===== src/rtl/ftdi_pkt_engine.sv =====
// ftdi_pkt_engine: framed {opcode,len,payload} processor with echo/invert/reverse/sum
// responses, inter-byte timeout, saturating error count and packet statistics.
module ftdi_pkt_engine #(
  parameter int         MAX_LEN        = 16,
  parameter int         TIMEOUT_CYCLES = 1000000,
  parameter logic [7:0] ERR_BYTE       = 8'hEE,
  parameter logic [7:0] OP_ECHO        = 8'h00,
  parameter logic [7:0] OP_INV         = 8'hAA,
  parameter logic [7:0] OP_REV         = 8'h33,
  parameter logic [7:0] OP_SUM         = 8'hE0
) (
  input  logic        in_clk,
  input  logic        in_reset_n,
  input  logic [7:0]  in_rx_data,
  input  logic        in_rx_valid,
  output logic        out_rx_ena,
  output logic [7:0]  out_tx_data,
  output logic        out_tx_valid,
  input  logic        in_tx_ready,
  output logic        out_busy,
  output logic [7:0]  out_err_count,
  output logic [15:0] out_pkt_count
);
  typedef enum logic [2:0] {IDLE, LEN, PAYLOAD, RSP_OP, RSP_LEN, RSP_DATA, RSP_ERR} state_t;
  localparam int AW = MAX_LEN > 1 ? $clog2(MAX_LEN) : 1;
  localparam int TW = $clog2(TIMEOUT_CYCLES + 1);
  localparam logic [7:0] MAX_LEN8 = 8'(MAX_LEN);
  localparam logic [TW-1:0] TMO_LAST = TW'(TIMEOUT_CYCLES - 1);
  state_t state_q, state_d;
  logic [7:0] op_q, op_d, len_q, len_d, idx_q, idx_d, sum_q, sum_d;
  logic [7:0] tx_data_q, tx_data_d, err_q, err_d;
  logic [15:0] pkt_q, pkt_d;
  logic [TW-1:0] tmo_q, tmo_d;
  logic rx_ena_q, rx_ena_d, tx_valid_q, tx_valid_d;
  logic [7:0] mem_q [MAX_LEN];
  logic mem_we, known, err_ev, xfer;
  logic [7:0] rlen, rk, rd, rsp_byte;
  logic [AW-1:0] ra;
  always_comb begin
    known = op_q inside {OP_ECHO, OP_INV, OP_REV, OP_SUM};
    rlen = (op_q == OP_SUM) ? 8'd1 : len_q;
    // rk is the index of the byte to present after the current transfer
    rk = (state_q == RSP_DATA) ? idx_q + 8'd1 : 8'd0;
    ra = AW'((op_q == OP_REV) ? len_q - 8'd1 - rk : rk);
    rd = mem_q[ra];
    rsp_byte = (op_q == OP_INV) ? ~rd : (op_q == OP_SUM) ? sum_q : rd;
    xfer = tx_valid_q && in_tx_ready;
    state_d = state_q;
    op_d = op_q;
    len_d = len_q;
    idx_d = idx_q;
    sum_d = sum_q;
    tx_data_d = tx_data_q;
    tx_valid_d = tx_valid_q;
    pkt_d = pkt_q;
    tmo_d = '0;
    mem_we = 1'b0;
    err_ev = in_rx_valid && !rx_ena_q;
    case (state_q)
      IDLE: if (in_rx_valid) begin
        op_d = in_rx_data;
        state_d = LEN;
      end
      LEN: if (in_rx_valid) begin
        if (in_rx_data == 8'd0 || in_rx_data > MAX_LEN8) begin
          state_d = RSP_ERR;
          err_ev = 1'b1;
        end else begin
          len_d = in_rx_data;
          idx_d = 8'd0;
          sum_d = 8'd0;
          state_d = PAYLOAD;
        end
      end else if (tmo_q == TMO_LAST) begin
        state_d = IDLE;
        err_ev = 1'b1;
      end else tmo_d = tmo_q + TW'(1);
      PAYLOAD: if (in_rx_valid) begin
        mem_we = 1'b1;
        sum_d = sum_q + in_rx_data;
        idx_d = idx_q + 8'd1;
        if (idx_q == len_q - 8'd1) begin
          state_d = known ? RSP_OP : RSP_ERR;
          err_ev = !known;
        end
      end else if (tmo_q == TMO_LAST) begin
        state_d = IDLE;
        err_ev = 1'b1;
      end else tmo_d = tmo_q + TW'(1);
      RSP_OP: if (!tx_valid_q) begin
        tx_valid_d = 1'b1;
        tx_data_d = op_q;
      end else if (xfer) begin
        tx_data_d = rlen;
        state_d = RSP_LEN;
      end
      RSP_LEN: if (xfer) begin
        tx_data_d = rsp_byte;
        idx_d = 8'd0;
        state_d = RSP_DATA;
      end
      RSP_DATA: if (xfer) begin
        if (idx_q == rlen - 8'd1) begin
          tx_valid_d = 1'b0;
          pkt_d = pkt_q + 16'd1;
          state_d = IDLE;
        end else begin
          idx_d = idx_q + 8'd1;
          tx_data_d = rsp_byte;
        end
      end
      RSP_ERR: if (!tx_valid_q) begin
        tx_valid_d = 1'b1;
        tx_data_d = ERR_BYTE;
      end else if (xfer) begin
        tx_valid_d = 1'b0;
        state_d = IDLE;
      end
      default: state_d = IDLE;
    endcase
    rx_ena_d = state_d inside {IDLE, LEN, PAYLOAD};
    err_d = (err_ev && err_q != 8'hFF) ? err_q + 8'd1 : err_q;
  end
  always_ff @(posedge in_clk or negedge in_reset_n) begin
    if (!in_reset_n) begin
      state_q <= IDLE;
      op_q <= '0;
      len_q <= '0;
      idx_q <= '0;
      sum_q <= '0;
      tx_data_q <= '0;
      tx_valid_q <= 1'b0;
      rx_ena_q <= 1'b1;
      err_q <= '0;
      pkt_q <= '0;
      tmo_q <= '0;
    end else begin
      state_q <= state_d;
      op_q <= op_d;
      len_q <= len_d;
      idx_q <= idx_d;
      sum_q <= sum_d;
      tx_data_q <= tx_data_d;
      tx_valid_q <= tx_valid_d;
      rx_ena_q <= rx_ena_d;
      err_q <= err_d;
      pkt_q <= pkt_d;
      tmo_q <= tmo_d;
    end
  end
  always_ff @(posedge in_clk) begin
    if (mem_we) mem_q[AW'(idx_q)] <= in_rx_data;
  end
  assign out_rx_ena = rx_ena_q;
  assign out_tx_data = tx_data_q;
  assign out_tx_valid = tx_valid_q;
  assign out_busy = state_q != IDLE;
  assign out_err_count = err_q;
  assign out_pkt_count = pkt_q;
endmodule

===== config.mk =====
export PLATFORM = ihp-sg13g2
export DESIGN_NAME = ftdi_pkt_engine
export DESIGN_NICKNAME = d
export VERILOG_FILES = /design/src/rtl/ftdi_pkt_engine.sv
export SDC_FILE = /design/constraint.sdc
export NUM_CORES = 1
export LEC_CHECK = 0
export ABC_AREA = 1
export BUFFER_PORTS_ARGS = -buffer_cell sg13g2_buf_1
export CAP_MARGIN = 40
export CORE_ASPECT_RATIO = 0.5
export CORE_UTILIZATION = 30
export CTS_CLUSTER_SIZE = 6
export DETAILED_ROUTE_END_ITERATION = 8
export GPL_TIMING_DRIVEN = 1
export SLEW_MARGIN = 20
export SYNTH_ARGS = -nofsm -noshare
export SYNTH_HDL_FRONTEND = slang
export SYNTH_SLANG_ARGS = --single-unit

===== constraint.sdc =====
create_clock -name in_clk -period 2.5 [get_ports in_clk]
set_input_delay 0.75 -clock in_clk [delete_from_list [all_inputs] [get_ports in_clk]]
set_output_delay 0.75 -clock in_clk [all_outputs]
set_load 0.02 [all_outputs]

### Yosys cells after proc, flatten, opt, wreduce, memory -nomap -nowiden

Memory sizes are Yosys's and may differ from the RTL's.
Index checks and enable logic that the tools add are counted.

| cells by class | value |
|---|---|
| muxes and demuxes | 54 |
| add/sub/neg operators | 8 |
| bitwise gates (word level) | 2 |
| reduce and logical (&&, ||, !) cells | 25 |
| magnitude comparators | 1 |
| equality and inequality tests | 24 |

Operators with widths:

| kind | count |
|---|---|
| two-way mux 8 bit | 16 |
| one-hot mux 8 bit (4 select lines) | 2 |
| two-way mux 20 bit | 3 |
| two-way mux 3 bit | 14 |
| one-hot mux 3 bit (7 select lines) | 1 |
| adder 20 x 1 -> 20 bit (second input constant) | 1 |
| equality test 20 bit (second input constant) | 1 |
| adder 16 x 1 -> 16 bit (second input constant) | 1 |
| adder 8 x 1 -> 8 bit (second input constant) | 2 |
| equality test 8 bit | 2 |
| equality test 8 bit (second input constant) | 2 |
| logical NOT 8 bit | 2 |
| one-hot mux 8 bit (2 select lines) | 1 |
| subtractor 8 x 1 -> 8 bit (second input constant) | 2 |
| inequality test 2 bit (second input constant) | 7 |
| two-way mux 1 bit | 13 |
| nonzero test 4 bit | 3 |
| equality test 3 x 2 -> 1 bit (second input constant) | 3 |
| equality test 3 bit (second input constant) | 3 |
| AND reduction 3 bit | 3 |
| nonzero test 3 bit | 3 |
| adder 8 bit | 1 |
| equality test 8 x 6 -> 1 bit (second input constant) | 1 |
| > comparator 8 x 5 -> 1 bit (second input constant) | 1 |
| other kinds (20) | 26 |

| word-level totals | value |
|---|---|
| RAM bits | 128 |
| register bits | 89 |
| memories kept | 1 |
| output and inout port bits | 35 |
| word-level logic and storage cells | 126 |
| input bits | 12 |

Memories:

| name | depth | bits a word | rd ports | clocked after Yosys merged registers in | write ports | line | text |
|---|---|---|---|---|---|---|---|
| mem_q | 16 | 8 | 1 | 0 | 1 | 35 | `logic [7:0] mem_q [MAX_LEN];` |

### Depth between registers and ports, before layout

Gate-level depths: netlist (run 1).
An unclocked memory read counts as a cell.

| logic depth | value |
|---|---|
| word-level depth | 10 |
| depth in mapped cells | 22 |

### Worst setup path before layout (run 1)

No wires, ideal clock.

| timing | value |
|---|---|
| kind | in2reg |
| start point | in in_rx_data[1] |
| end point | reg err_q[4], in the netlist out_err_count[4] |
| stages on the path | 13 |
| arrival time | 1.884 ns |
| data required time | 2.372 ns |
| slack | 0.489 ns |
| library setup time | 0.128 ns |
| cells stage by stage | inv_1 -> buf_1 -> nand4_1 -> xnor2_1 -> nand4_1 -> nor2_1 -> a21oi_1 -> a21oi_1 -> nand3_1 -> nand2_2 -> buf_8 -> nand2_1 -> o21ai_1 |

| on the way | value |
|---|---|
| longest elaborated chain between the ends | 6 |
| elaborated cells between the ends (all ways) | 7 |
| those cells by class | order compare (1); mux (3); reduce/logical (3) |

Ends and longest elaborated chain:

| what | line | text |
|---|---|---|
| from (decl) | 14 | `input logic [7:0] in_rx_data,` |
| > comparator 8 x 5 -> 1 bit or logical NOT 8 bit (tied branches) | 65 | `if (in_rx_data == 8'd0 \|\| in_rx_data > MAX_LEN8) begin` |
| logical OR 1 bit (*) | 65 |  |
| two-way mux 1 bit (*) | 65 |  |
| two-way mux 1 bit (*) | 64 | `LEN: if (in_rx_valid) begin` |
| one-hot mux 1 bit (2 select lines) (*) | 59 | `case (state_q)` |
| logical AND 1 bit (*) | 122 | `err_d = (err_ev && err_q != 8'hFF) ? err_q + 8'd1 : err_q;` |
| to (signal assigned) | 146 | `err_q <= err_d;` |
| to (decl) | 31 | `logic [7:0] tx_data_q, tx_data_d, err_q, err_d;` |

Mark *: on every way between the ends. The rest lies on a longest branch, timed or not.
A chain may end at the register's enable or synchronous reset.

### Worst setup path in the final report (run 1)

| timing | value |
|---|---|
| start point | reg state_q[2] |
| end point | reg tx_data_q[3], in the netlist out_tx_data[3] |

| on the way | value |
|---|---|
| longest elaborated chain between the ends | 10 |
| elaborated cells between the ends (all ways) | 22 |
| those cells by class | add/sub (1); eq/ne (9); mux (8); bitwise (1); reduce/logical (2); memory (1) |

Ends and longest elaborated chain:

| what | line | text |
|---|---|---|
| from (decl) | 29 | `state_t state_q, state_d;` |
| from (signal assigned) | 138 | `state_q <= state_d;` |
| equality test 3 bit | 43, 59 |  |
| two-way mux 4 bit | 43 | `rk = (state_q == RSP_DATA) ? idx_q + 8'd1 : 8'd0;` |
| subtractor 4 bit | 44 | `ra = AW'((op_q == OP_REV) ? len_q - 8'd1 - rk : rk);` |
| two-way mux 4 bit | 44 |  |
| memory (16 x 8 bit) | -- |  |
| two-way mux 8 bit or NOT 8 bit (tied branches) | 46 | `rsp_byte = (op_q == OP_INV) ? ~rd : (op_q == OP_SUM) ? sum_q : rd;` |
| two-way mux 8 bit | 46 |  |
| two-way mux 8 bit | 103 | `if (idx_q == rlen - 8'd1) begin` |
| two-way mux 8 bit | 102 | `RSP_DATA: if (xfer) begin` |
| one-hot mux 8 bit (4 select lines) | 59 |  |
| to (signal assigned) | 143 | `tx_data_q <= tx_data_d;` |
| to (decl) | 31 |  |

Several ways; a longest one is shown, not always the timed one. The select of a mux whose other input is x is not followed.

==> results of run 1 <==
[report_power, final]
part	total, µW	internal (µW)	switching, µW
sequential	5880	5580	299
clock	4060	2850	1210
combinational	2510	876	1630
[cell families after synthesis]
logic type             synth area share
AND/OR/NAND/NOR                  0.3167
AO/OA/AOI/OAI                    0.1002
flip-flops                       0.4880
buffers and inverters           0.06421
XOR/XNOR                        0.03065
other                         0.0003331
[layout make-up]
| cell class | instances | area [µm²] |
|---|---|---|
| clock inverter | 2 | 16.33 |
| inverter | 75 | 413.7 |
| timing repair buffer | 180 | 1372 |
| tie | 128 | 929.0 |
| fill | 4686 | 46610 |
| sequential | 217 | 10630 |
| clock buffer | 49 | 2223 |
| multi-input combinational | 1155 | 9749 |
[worst max-delay path, cell delays in order (launching register included)]
cell and delay (ps):
dfrbpq_1 240, nand3_1 280, nor2_1 210, nand2_2 110, nand3_1 80, nand2_1 60, nand2_1 40, nand2_1 280
buf_1 220, nand2_1 60, nand2_1 80, nand2_1 60, nand2_1 60, nand2_1 50, nand2_2 100, a21oi_1 100
nand2_2 60, a21oi_1 60
[path summary, 6_finish.rpt]
check	startpoint	end	slack [ps]	cells after the start
max	state_q[2]	out_tx_data[3]	220	17
min	out_pkt_count[15]	out_pkt_count[15]	270	1
max reg2reg	state_q[2]	out_tx_data[3]	220	17
min reg2reg	out_pkt_count[15]	out_pkt_count[15]	270	1
max in group asynchronous	in_reset_n	len_q[3]	1130	4
min in group asynchronous	in_reset_n	op_q[3]	1010	2
[stage by stage]
| step | total power, µW | hold slack (ps) | instances |
|---|---|---|---|
| after CTS | 12480 | 280.3 | 1806 |
| after detailed placement | 8392 | 272.0 | 1755 |
| after floorplan | 7789 | 259.0 | 1670 |
| after global placement | 8355 | 268.5 | 1755 |
| final | 12450 | 274.4 | 1806 |
| after global routing | 12980 | 296.5 | 1806 |
[registers in the layout, summed over array words and instances (netlist names)]
name,count
idx_q,8
len_q,8
mem_q,128
op_q,8
out_err_count,8
out_pkt_count,16
out_rx_ena,1
out_tx_data,8
out_tx_valid,1
state_q,3
sum_q,8
tmo_q,20
[layout by cell type, fill, tap and decap left out, types with 2 or more instances in the layout]
cell type / synthesis / final
a21o_1: 2 / 2
a21oi_1: 49 / 49
a21oi_2: 3 / 3
a22oi_1: 7 / 7
and2_1: 3 / 3
buf_1: 56 / 164
buf_16: 0 / 49
buf_2: 11 / 11
buf_4: 20 / 4
dfrbpq_1: 217 / 217
inv_1: 72 / 73
inv_2: 3 / 3
nand2_1: 601 / 601
nand2_2: 41 / 41
nand2b_1: 13 / 13
nand3_1: 49 / 49
nand3b_1: 3 / 3
nand4_1: 12 / 12
nor2_1: 72 / 72
nor2_2: 14 / 14
nor2b_1: 13 / 13
nor2b_2: 11 / 11
nor3_1: 33 / 33
nor3_2: 2 / 2
nor4_1: 4 / 4
o21ai_1: 174 / 174
tiehi: 1 / 128
xnor2_1: 27 / 27
xor2_1: 19 / 19
[per-layer routing]
| metal | vias up | routed length (µm) | part of all wire | track usage |
|---|---|---|---|---|
| Metal5 | - | 5 | 0.00012 | 0 |
| Metal4 | 2 | 1149 | 0.028 | 0.001028 |
| Metal3 | 160 | 19610 | 0.47 | 0.1011 |
| Metal2 | 4527 | 20740 | 0.50 | 0.1276 |
| Metal1 | 5488 | - | - | - |
[cells in the mapped netlist (all sizes together)]
library cell  instances
nand2               642
dfrbpq              217
o21ai               174
buf                  95
nor2                 86
inv                  75
a21oi                52
nand3                49
nor3                 35
xnor2                27
nor2b                24
xor2                 19
nand2b               13
nand4                12
a22oi                 7
nor4                  4
and2                  3
nand3b                3
a21o                  2
a221oi                1
or2                   1
or4                   1
tiehi                 1
==> impl_metrics.yaml, run 1 <==
global_route:
  grt_pass1_wl_um: 64710
  grt_pass1_vias: 10250
  antenna_found_initial: 0
  grt_util_all_layers: 0.05694
  overflow: 0
  grt_max_degree: 9
detailed_routing:
  wl_um: 41510
  first_pass_iters: 4
  viasPerCell: 5.635
  vias: 10180
  drc: 0
  route.antenna.remaining_nets: 0
  drtIter0Drc: 431
  wl_per_cell_um: 22.98
clocking:
  cts.clk_slew.worst_paths_ps: 20
  clk_path_buf_depth: 3
  cts.sinks: 217
  cts_tree: "built"
  ctsHtreeMaxLevel: 3
  insertion_delay_ps: 260
  cts_setup_buffers: 0
  cts_root_buffer: "buf_16"
  cts_resized: 0
  cts_hold_buf: 0
  numCtsBuffers: 46
setup_path:
  end_kind: "flop"
  cp.arrival_ps: 2420
  critPathKind: "reg2reg"
  worstPathRequired_ps: 2640
  startpoint_type: "flop"
  path_max_fanout: 8
floorplan:
  rows: 50
  floorplan.initialDensity: 0.3028
  tap_cells: 0
  core_um2: 71940
  die_h_um: 225.6
  dieArea_um2: 93850
  io_pins: 47
  dieWidth_um: 416.1
timing:
  drv_slew: 0
  setup_viol: 0
  fin_crit_sh: 0.9134
  setup_slack_ps: 216.5
  hold_violations: 0
  period_minus_slack_ps: 2284
  drv_fanout: 0
  tightest_slew_ps: 399.9
  fmax_ghz: 0.4379
  totalNegativeSetupSlack_ps: 0
  fin_skew_ps: 6.962
  rsz0062_at_grt: "no"
  slew-limit-headroom: 0.8405
finish:
  utilization: 0.3521
  drive_gt1_frac: 0.07752
  n_antenna_cell: 0
  area_growth_pct: 16.28
  finalInstanceArea_um2: 25330
  final_nets: 1815
placement:
  place.gp.congestion: 0.4707
  port_buffers: 46
  pre_cts_slack_ps: 188.8
  postPlaceCellArea_um2: 23090
  dpl.hpwl_um: 31720
yosys:
  ys_warn_count: 1
  ys_ff_latch: 217
  synth_area_leader_cell: "dfrbpq_1"
  synthCells: 1543
  synth_top_area_frac: 0.4880
  yosys.cell_types.count: 32
  avgSynthCellArea_um2: 14.12
  seq_area_frac_synth: 0.4880
  synth.area.top_cells: "dfrbpq_1 (49%), nand2_1 (20%), o21ai_1 (7.2%), nor2_1 (2.4%), nand2_2 (2.0%)"
  syn_area_um2: 21790
power:
  vdd_drop_max_mv: 13.43
  leakagePower_uw: 3.029
  power_density_nw_per_um2: 491.4
worst_hold_path:
  min_path_type: "reg2reg"
run_status:
  outcome: "finished clean"
run:
  cap_violations: 0
(Power assumes the default switching activity.)
==> run 2, diff against run 1 <==
--- a/config.mk
+++ b/config.mk
@@ -6,13 +6,14 @@
 export NUM_CORES = 1
 export LEC_CHECK = 0
 export ABC_AREA = 1
-export BUFFER_PORTS_ARGS = -buffer_cell sg13g2_buf_1
+export BUFFER_PORTS_ARGS = -buffer_cell sg13g2_buf_2
 export CAP_MARGIN = 40
 export CORE_ASPECT_RATIO = 0.5
 export CORE_UTILIZATION = 30
 export CTS_CLUSTER_SIZE = 6
 export DETAILED_ROUTE_END_ITERATION = 8
 export GPL_TIMING_DRIVEN = 1
+export SETUP_SLACK_MARGIN = 0.15
 export SLEW_MARGIN = 20
 export SYNTH_ARGS = -nofsm -noshare
 export SYNTH_HDL_FRONTEND = slang
==> constraint.sdc (replaced) <==
create_clock -name in_clk -period 2 [get_ports in_clk]
set_input_delay 0.6 -clock in_clk [delete_from_list [all_inputs] [get_ports in_clk]]
set_output_delay 0.6 -clock in_clk [all_outputs]
set_load 0.02 [all_outputs]
==> impl_metrics.yaml, run 2 (synthesis gave the netlist of run 1 again) <==
finish:
  final_nets: 1906
  largest_register_ffs: 128
  drive_gt1_frac: 0.2145
  layout_common_cells: "nand2_1 (465), dfrbpq_1 (211), nand2_2 (177)"
  fill_cells: 4556
  final_common_cell: "nand2_1"
  utilization: 0.3796
  area_growth_pct: 25.36
  n_antenna_cell: 0
  regMostFlops: "mem_q"
setup_path:
  startpoint_type: "flop"
  worstPathRequired_ps: 2120
  critPathMaxStageDelay_ps: 190
  cp_slowest_cell: "dfrbpq_2"
  path_max_fanout: 7
  end_kind: "flop"
  cp.arrival_ps: 1970
  worstPathCellList: "nor2_2 > nand3_1 > nor2_2 > nand2_2 > nor2_2 > xor2_1 > nor2_1 > nor2b_2 > nand3_1 > nor2b_2 > inv_2 > nand3_1 > nand2_2 > buf_8 > o21ai_1"
  critPathKind: "reg2reg"
detailed_routing:
  wl_per_cell_um: 22.68
  drc: 0
  route.antenna.remaining_nets: 0
  wl_metal4_um: 886
  drtIter0Drc: 565
  dr_wl_metal3_um: 19920
  viasPerCell: 5.553
  wl_um: 43020
  wirelength_metal2_um: 22210
  first_pass_iters: 4
  vias: 10530
run_status:
  outcome: "finished clean"
global_route:
  grtUsagemetal3: 0.1027
  overflow: 0
  top_usage_layer: "Metal2"
  grt_pass1_vias: 10470
  antenna_found_initial: 0
  use_metal2: 0.1305
  grt_max_degree: 9
  grt_pass1_wl_um: 65910
  grt_util_all_layers: 0.05785
  use_metal4: 0.0002682
run:
  cap_violations: 0
placement:
  dpl.hpwl_um: 32770
  port_buffers: 46
  pre_cts_slack_ps: -5.159
  place.gp.congestion: 0.4633
power:
  p_sw_uw: 4236
  combPwrFrac: 0.245
  swShare: 0.2570
  power_density_nw_per_um2: 603.7
  leakagePower_uw: 2.948
  p_int_uw: 12250
  power_frac_seq: 0.446
  vdd_drop_max_mv: 9.644
  clkPwrFrac: 0.309
floorplan:
  io_pins: 47
  dieWidth_um: 416.1
  rows: 50
  dieArea_um2: 93850
  die_h_um: 225.6
  floorplan.initialDensity: 0.3028
  core_um2: 71940
  tap_cells: 0
timing:
  totalNegativeSetupSlack_ps: 0
  setup_slack_ps: 150.3
  hold_violations: 0
  rsz0062_at_grt: "yes"
  setup_viol: 0
  fmax_ghz: 0.5406
  fin_skew_ps: 9.456
  period_minus_slack_ps: 1850
  tightest_slew_ps: 395.1
  drv_fanout: 0
  fin_crit_sh: 0.9248
  hold_ws_ps: 272.7
  slew-limit-headroom: 0.8424
  drv_slew: 0
clocking:
  cts_tree: "built"
  cts_hold_buf: 0
  cts.clk_slew.worst_paths_ps: 20
  ctsHtreeMaxLevel: 3
  cts_root_buffer: "buf_16"
  insertion_delay_ps: 260
  cts.sinks: 217
  clk_path_buf_depth: 3
  numCtsBuffers: 46
worst_hold_path:
  min_path_type: "reg2reg"
-- run 2: layout make-up --
cell class | instances | area [µm²] | share of cell area
tie cells | 128 | 929.0 | 0.03402
clock buffers | 49 | 2223 | 0.08138
clock inverters | 2 | 16.33 | 0.0005979
flip-flops and latches | 217 | 10640 | 0.3897
repair buffers | 271 | 2709 | 0.09919
multi-input cells | 1155 | 10370 | 0.3798
inverters | 75 | 420.9 | 0.01541
-- run 2: metal layers --
layer   up-vias  share of wire
Metal5        -              0
Metal4        0          0.021
Metal3      140           0.46
Metal2     4719           0.52
Metal1     5675              -
-- run 2: repair_timing --
item	in CTS	in global routing
gates resized for setup	29	213
endpoints found under the setup margin	13	51
pin swaps	7	66
hold endpoints to repair	0	0
setup buffers	7	43
-- run 2: metrics by stage --
stage | instance area (µm²) | std cells | total power (µW)
final | 27310 | 1897 | 16490
after global routing | 27310 | 1897 | 17190
after CTS | 25970 | 1854 | 15890
after detailed placement | 23560 | 1796 | 10710
after global placement | 23560 | 1796 | 10650
after floorplan | 22710 | 1670 | 9737
-- run 2: final timing paths --
kind	cells after the start	endpoint	slack [ps]	from
worst max-delay path	15	out_err_count[2]	150	len_q[0]
worst min-delay path	1	out_pkt_count[15]	270	out_pkt_count[15]
worst max register to register	15	out_err_count[2]	150	len_q[0]
worst min register to register	1	out_pkt_count[15]	270	out_pkt_count[15]
max in group asynchronous	4	out_pkt_count[13]	890	in_reset_n
min in group asynchronous	2	out_pkt_count[1]	700	in_reset_n
-- run 2: power groups by stage --
stage	sequential [µW]	combinational (µW)	clock, µW
final	7350	4050	5090
after global routing	7420	4470	5300
after CTS	7340	3420	5120
after detailed placement	7380	3330	0
after global placement	7370	3280	0
after floorplan	7330	2410	0
-- run 2: worst max-delay path: cells and delay by family, from the launching register on --
family / cells / cell delay (ps)
buffers and inverters: 2 / 150
AO/OA/AOI/OAI: 1 / 100
XOR/XNOR: 1 / 90
flip-flops: 1 / 190
AND/OR/NAND/NOR: 11 / 1180
==> run 3, diff against run 2 <==
--- a/config.mk
+++ b/config.mk
@@ -5,7 +5,6 @@
 export SDC_FILE = /design/constraint.sdc
 export NUM_CORES = 1
 export LEC_CHECK = 0
-export ABC_AREA = 1
 export BUFFER_PORTS_ARGS = -buffer_cell sg13g2_buf_2
 export CAP_MARGIN = 40
 export CORE_ASPECT_RATIO = 0.5
==> impl_metrics.yaml, run 3 <==
placement:
  port_buffers: 46
  dpl.hpwl_um: 31480
  place_inst: 1359
  place.gp.congestion: 0.4514
floorplan:
  core_um2: 69790
  io_pins: 47
  rows: 49
  tap_cells: 0
  floorplan.initialDensity: 0.3058
  die_h_um: 223.6
  dieWidth_um: 412.2
  dieArea_um2: 92160
finish:
  n_antenna_cell: 0
  largest_register_ffs: 128
  fin_cells: 1466
  multi_input_comb_area_um2: 9905
  regMostFlops: "mem_q"
  final_common_cell: "dfrbpq_1"
  layout_common_cells: "dfrbpq_1 (209), mux2_1 (153), buf_1 (146)"
  fill_cells: 4227
  regArea_um2: 10650
  final_nets: 1475
  area_growth_pct: 25.12
  drive_gt1_frac: 0.1733
global_route:
  overflow: 0
  grt_util_all_layers: 0.05960
  grt_pass1_wl_um: 65970
  grt_pass1_vias: 9592
  grt_max_degree: 9
  antenna_found_initial: 0
yosys:
  ys_warn_count: 1
  synth_top_area_frac: 0.4981
  synth_ff_type: "dfrbpq_1"
  synth_area_leader_cell: "dfrbpq_1"
  avgSynthCellArea_um2: 19.07
  seq_area_frac_synth: 0.4981
  synthCells: 1119
  ys_top_cells_by_count: "dfrbpq_1 (217), mux2_1 (153), nor2_1 (86)"
  ys_ff_latch: 217
  syn_area_um2: 21340
  post-synth-top-count-cell: "dfrbpq_1"
  yosys.cell_types.count: 35
  synth.area.top_cells: "dfrbpq_1 (50%), mux2_1 (13%), mux4_1 (5.0%), nor2_1 (2.9%), buf_1 (2.8%)"
clocking:
  cts_tree: "built"
  cts.clk_slew.worst_paths_ps: 20
  insertion_delay_ps: 270
  cts_root_buffer: "buf_16"
  cts_hold_buf: 0
  clk_path_buf_depth: 3
  cts.sinks: 217
  ctsHtreeMaxLevel: 3
  numCtsBuffers: 46
detailed_routing:
  wl_per_cell_um: 29.08
  wl_um: 42630
  drc: 0
  wirelength_metal2_um: 22920
  drtIter0Drc: 461
  dr_wl_metal3_um: 18890
  vias: 9114
  route.antenna.remaining_nets: 0
  first_pass_iters: 4
  viasPerCell: 6.217
  wl_metal4_um: 826
timing:
  slew-limit-headroom: 0.8549
  setup_viol: 3
  fmax_ghz: 0.4948
  tightest_slew_ps: 363.8
  hold_violations: 0
  drv_fanout: 0
  period_minus_slack_ps: 2021
  rsz0062_at_grt: "yes"
  fin_skew_ps: 10.01
  fin_crit_sh: 1.010
  setup_slack_ps: -20.92
  drv_slew: 0
run_status:
  violations: "negative setup slack"
  outcome: "finished, violations left"
setup_path:
  worstReg2RegEnd: "out_err_count[4]"
  startpoint_type: "flop"
  r2r_start: "op_q[1]"
  startpoint: "op_q[1]"
  crit_path_end: "out_err_count[4]"
  path_max_fanout: 6
  end_kind: "flop"
  reg2regPathDepth: 19
  worstPathRequired_ps: 2130
  reg2reg_slack_ps: -20
  critPathKind: "reg2reg"
  cp.arrival_ps: 2150
worst_hold_path:
  min_path_type: "reg2reg"
  holdCritStartpoint: "out_err_count[5]"
power:
  leakagePower_uw: 2.877
  power_uw: 16720
  vdd_drop_max_mv: 10.68
  power_density_nw_per_um2: 626.3
run:
  cap_violations: 0
## run 3: worst min path at each step
stage | end | cells after the start
floorplan | len_q[7] | 1
global placement | out_pkt_count[15] | 1
detailed placement | out_err_count[5] | 1
CTS | out_err_count[5] | 1
global route | out_pkt_count[15] | 1
finish | out_err_count[5] | 1
## run 3: stage by stage
step | setup WS [ps] | hold slack, ps | cell area [µm²] | util | setup TNS, ps
final | -20.92 | 288.1 | 26700 | 0.3826 | -38.93
after global routing | -190.1 | 302.1 | 26700 | 0.3826 | -1690
after CTS | 90.10 | 287.3 | 26300 | 0.3768 | 0
after detailed placement | -40.79 | 282.5 | 23460 | 0.3362 | -128.2
after global placement | -18.13 | 277.6 | 23460 | 0.3362 | -40.02
after floorplan | 150.3 | 275.8 | 22310 | - | 0
## run 3: logic make-up (layout without fill, tap and decap cells)
group                     Yosys count  count (layout)  share of synthesized area
and+or+nand+nor                   385             385                     0.1623
DFF                               217             217                     0.4981
muxes                             181             181                     0.1801
AOI/OAI and AO/OA                 142             142                    0.06909
buffers and inverters             132             352                    0.04855
xor gates and xnor gates           61              61                    0.04149
other                               1             128                  0.0003401
## run 3: report_power, final
part | switching, µW | total (µW) | internal (µW)
sequential | 428 | 7430 | 7000
combinational | 2040 | 4190 | 2150
clock | 1540 | 5110 | 3560
total | 4010 | 16700 | 12700
## run 3: metal layers
| metal | vias to the layer above | part of all wire | global-route usage |
|---|---|---|---|
| Metal4 | 0 | 0.019 | 0 |
| Metal2 | 4257 | 0.54 | 0.1462 |
| Metal5 | - | 0 | 0 |
| Metal3 | 155 | 0.44 | 0.09688 |
| Metal1 | 4702 | - | - |
## run 3: timing repair
item / in CTS / in global routing
setup endpoints to repair: 31 / 55
gates cloned: 0 / 0
setup buffers: 42 / 14
pin swaps: 50 / 37
gates resized for setup: 56 / 56
## run 3: cell type report
class                   count  area share
clock buffers              49     0.08324
repair buffers            277      0.1069
tie cells                 128     0.03479
inverters                  24    0.004892
clock inverters             2   0.0006115
multi-input cells         769      0.3709
flip-flops and latches    217      0.3987
## run 3: critical path, cell delays in order (launching register included)
cell and delay, ps:
dfrbpq_1 180, nor2b_2 130, buf_1 90, buf_1 60, buf_1 70, buf_1 70, buf_1 70, buf_2 70
buf_2 70, buf_2 70, buf_1 60, buf_2 70, buf_2 70, nand4_1 110, and3_1 120, mux2_1 150
o21ai_1 130, buf_4 150, nor2_2 40, xnor2_1 100
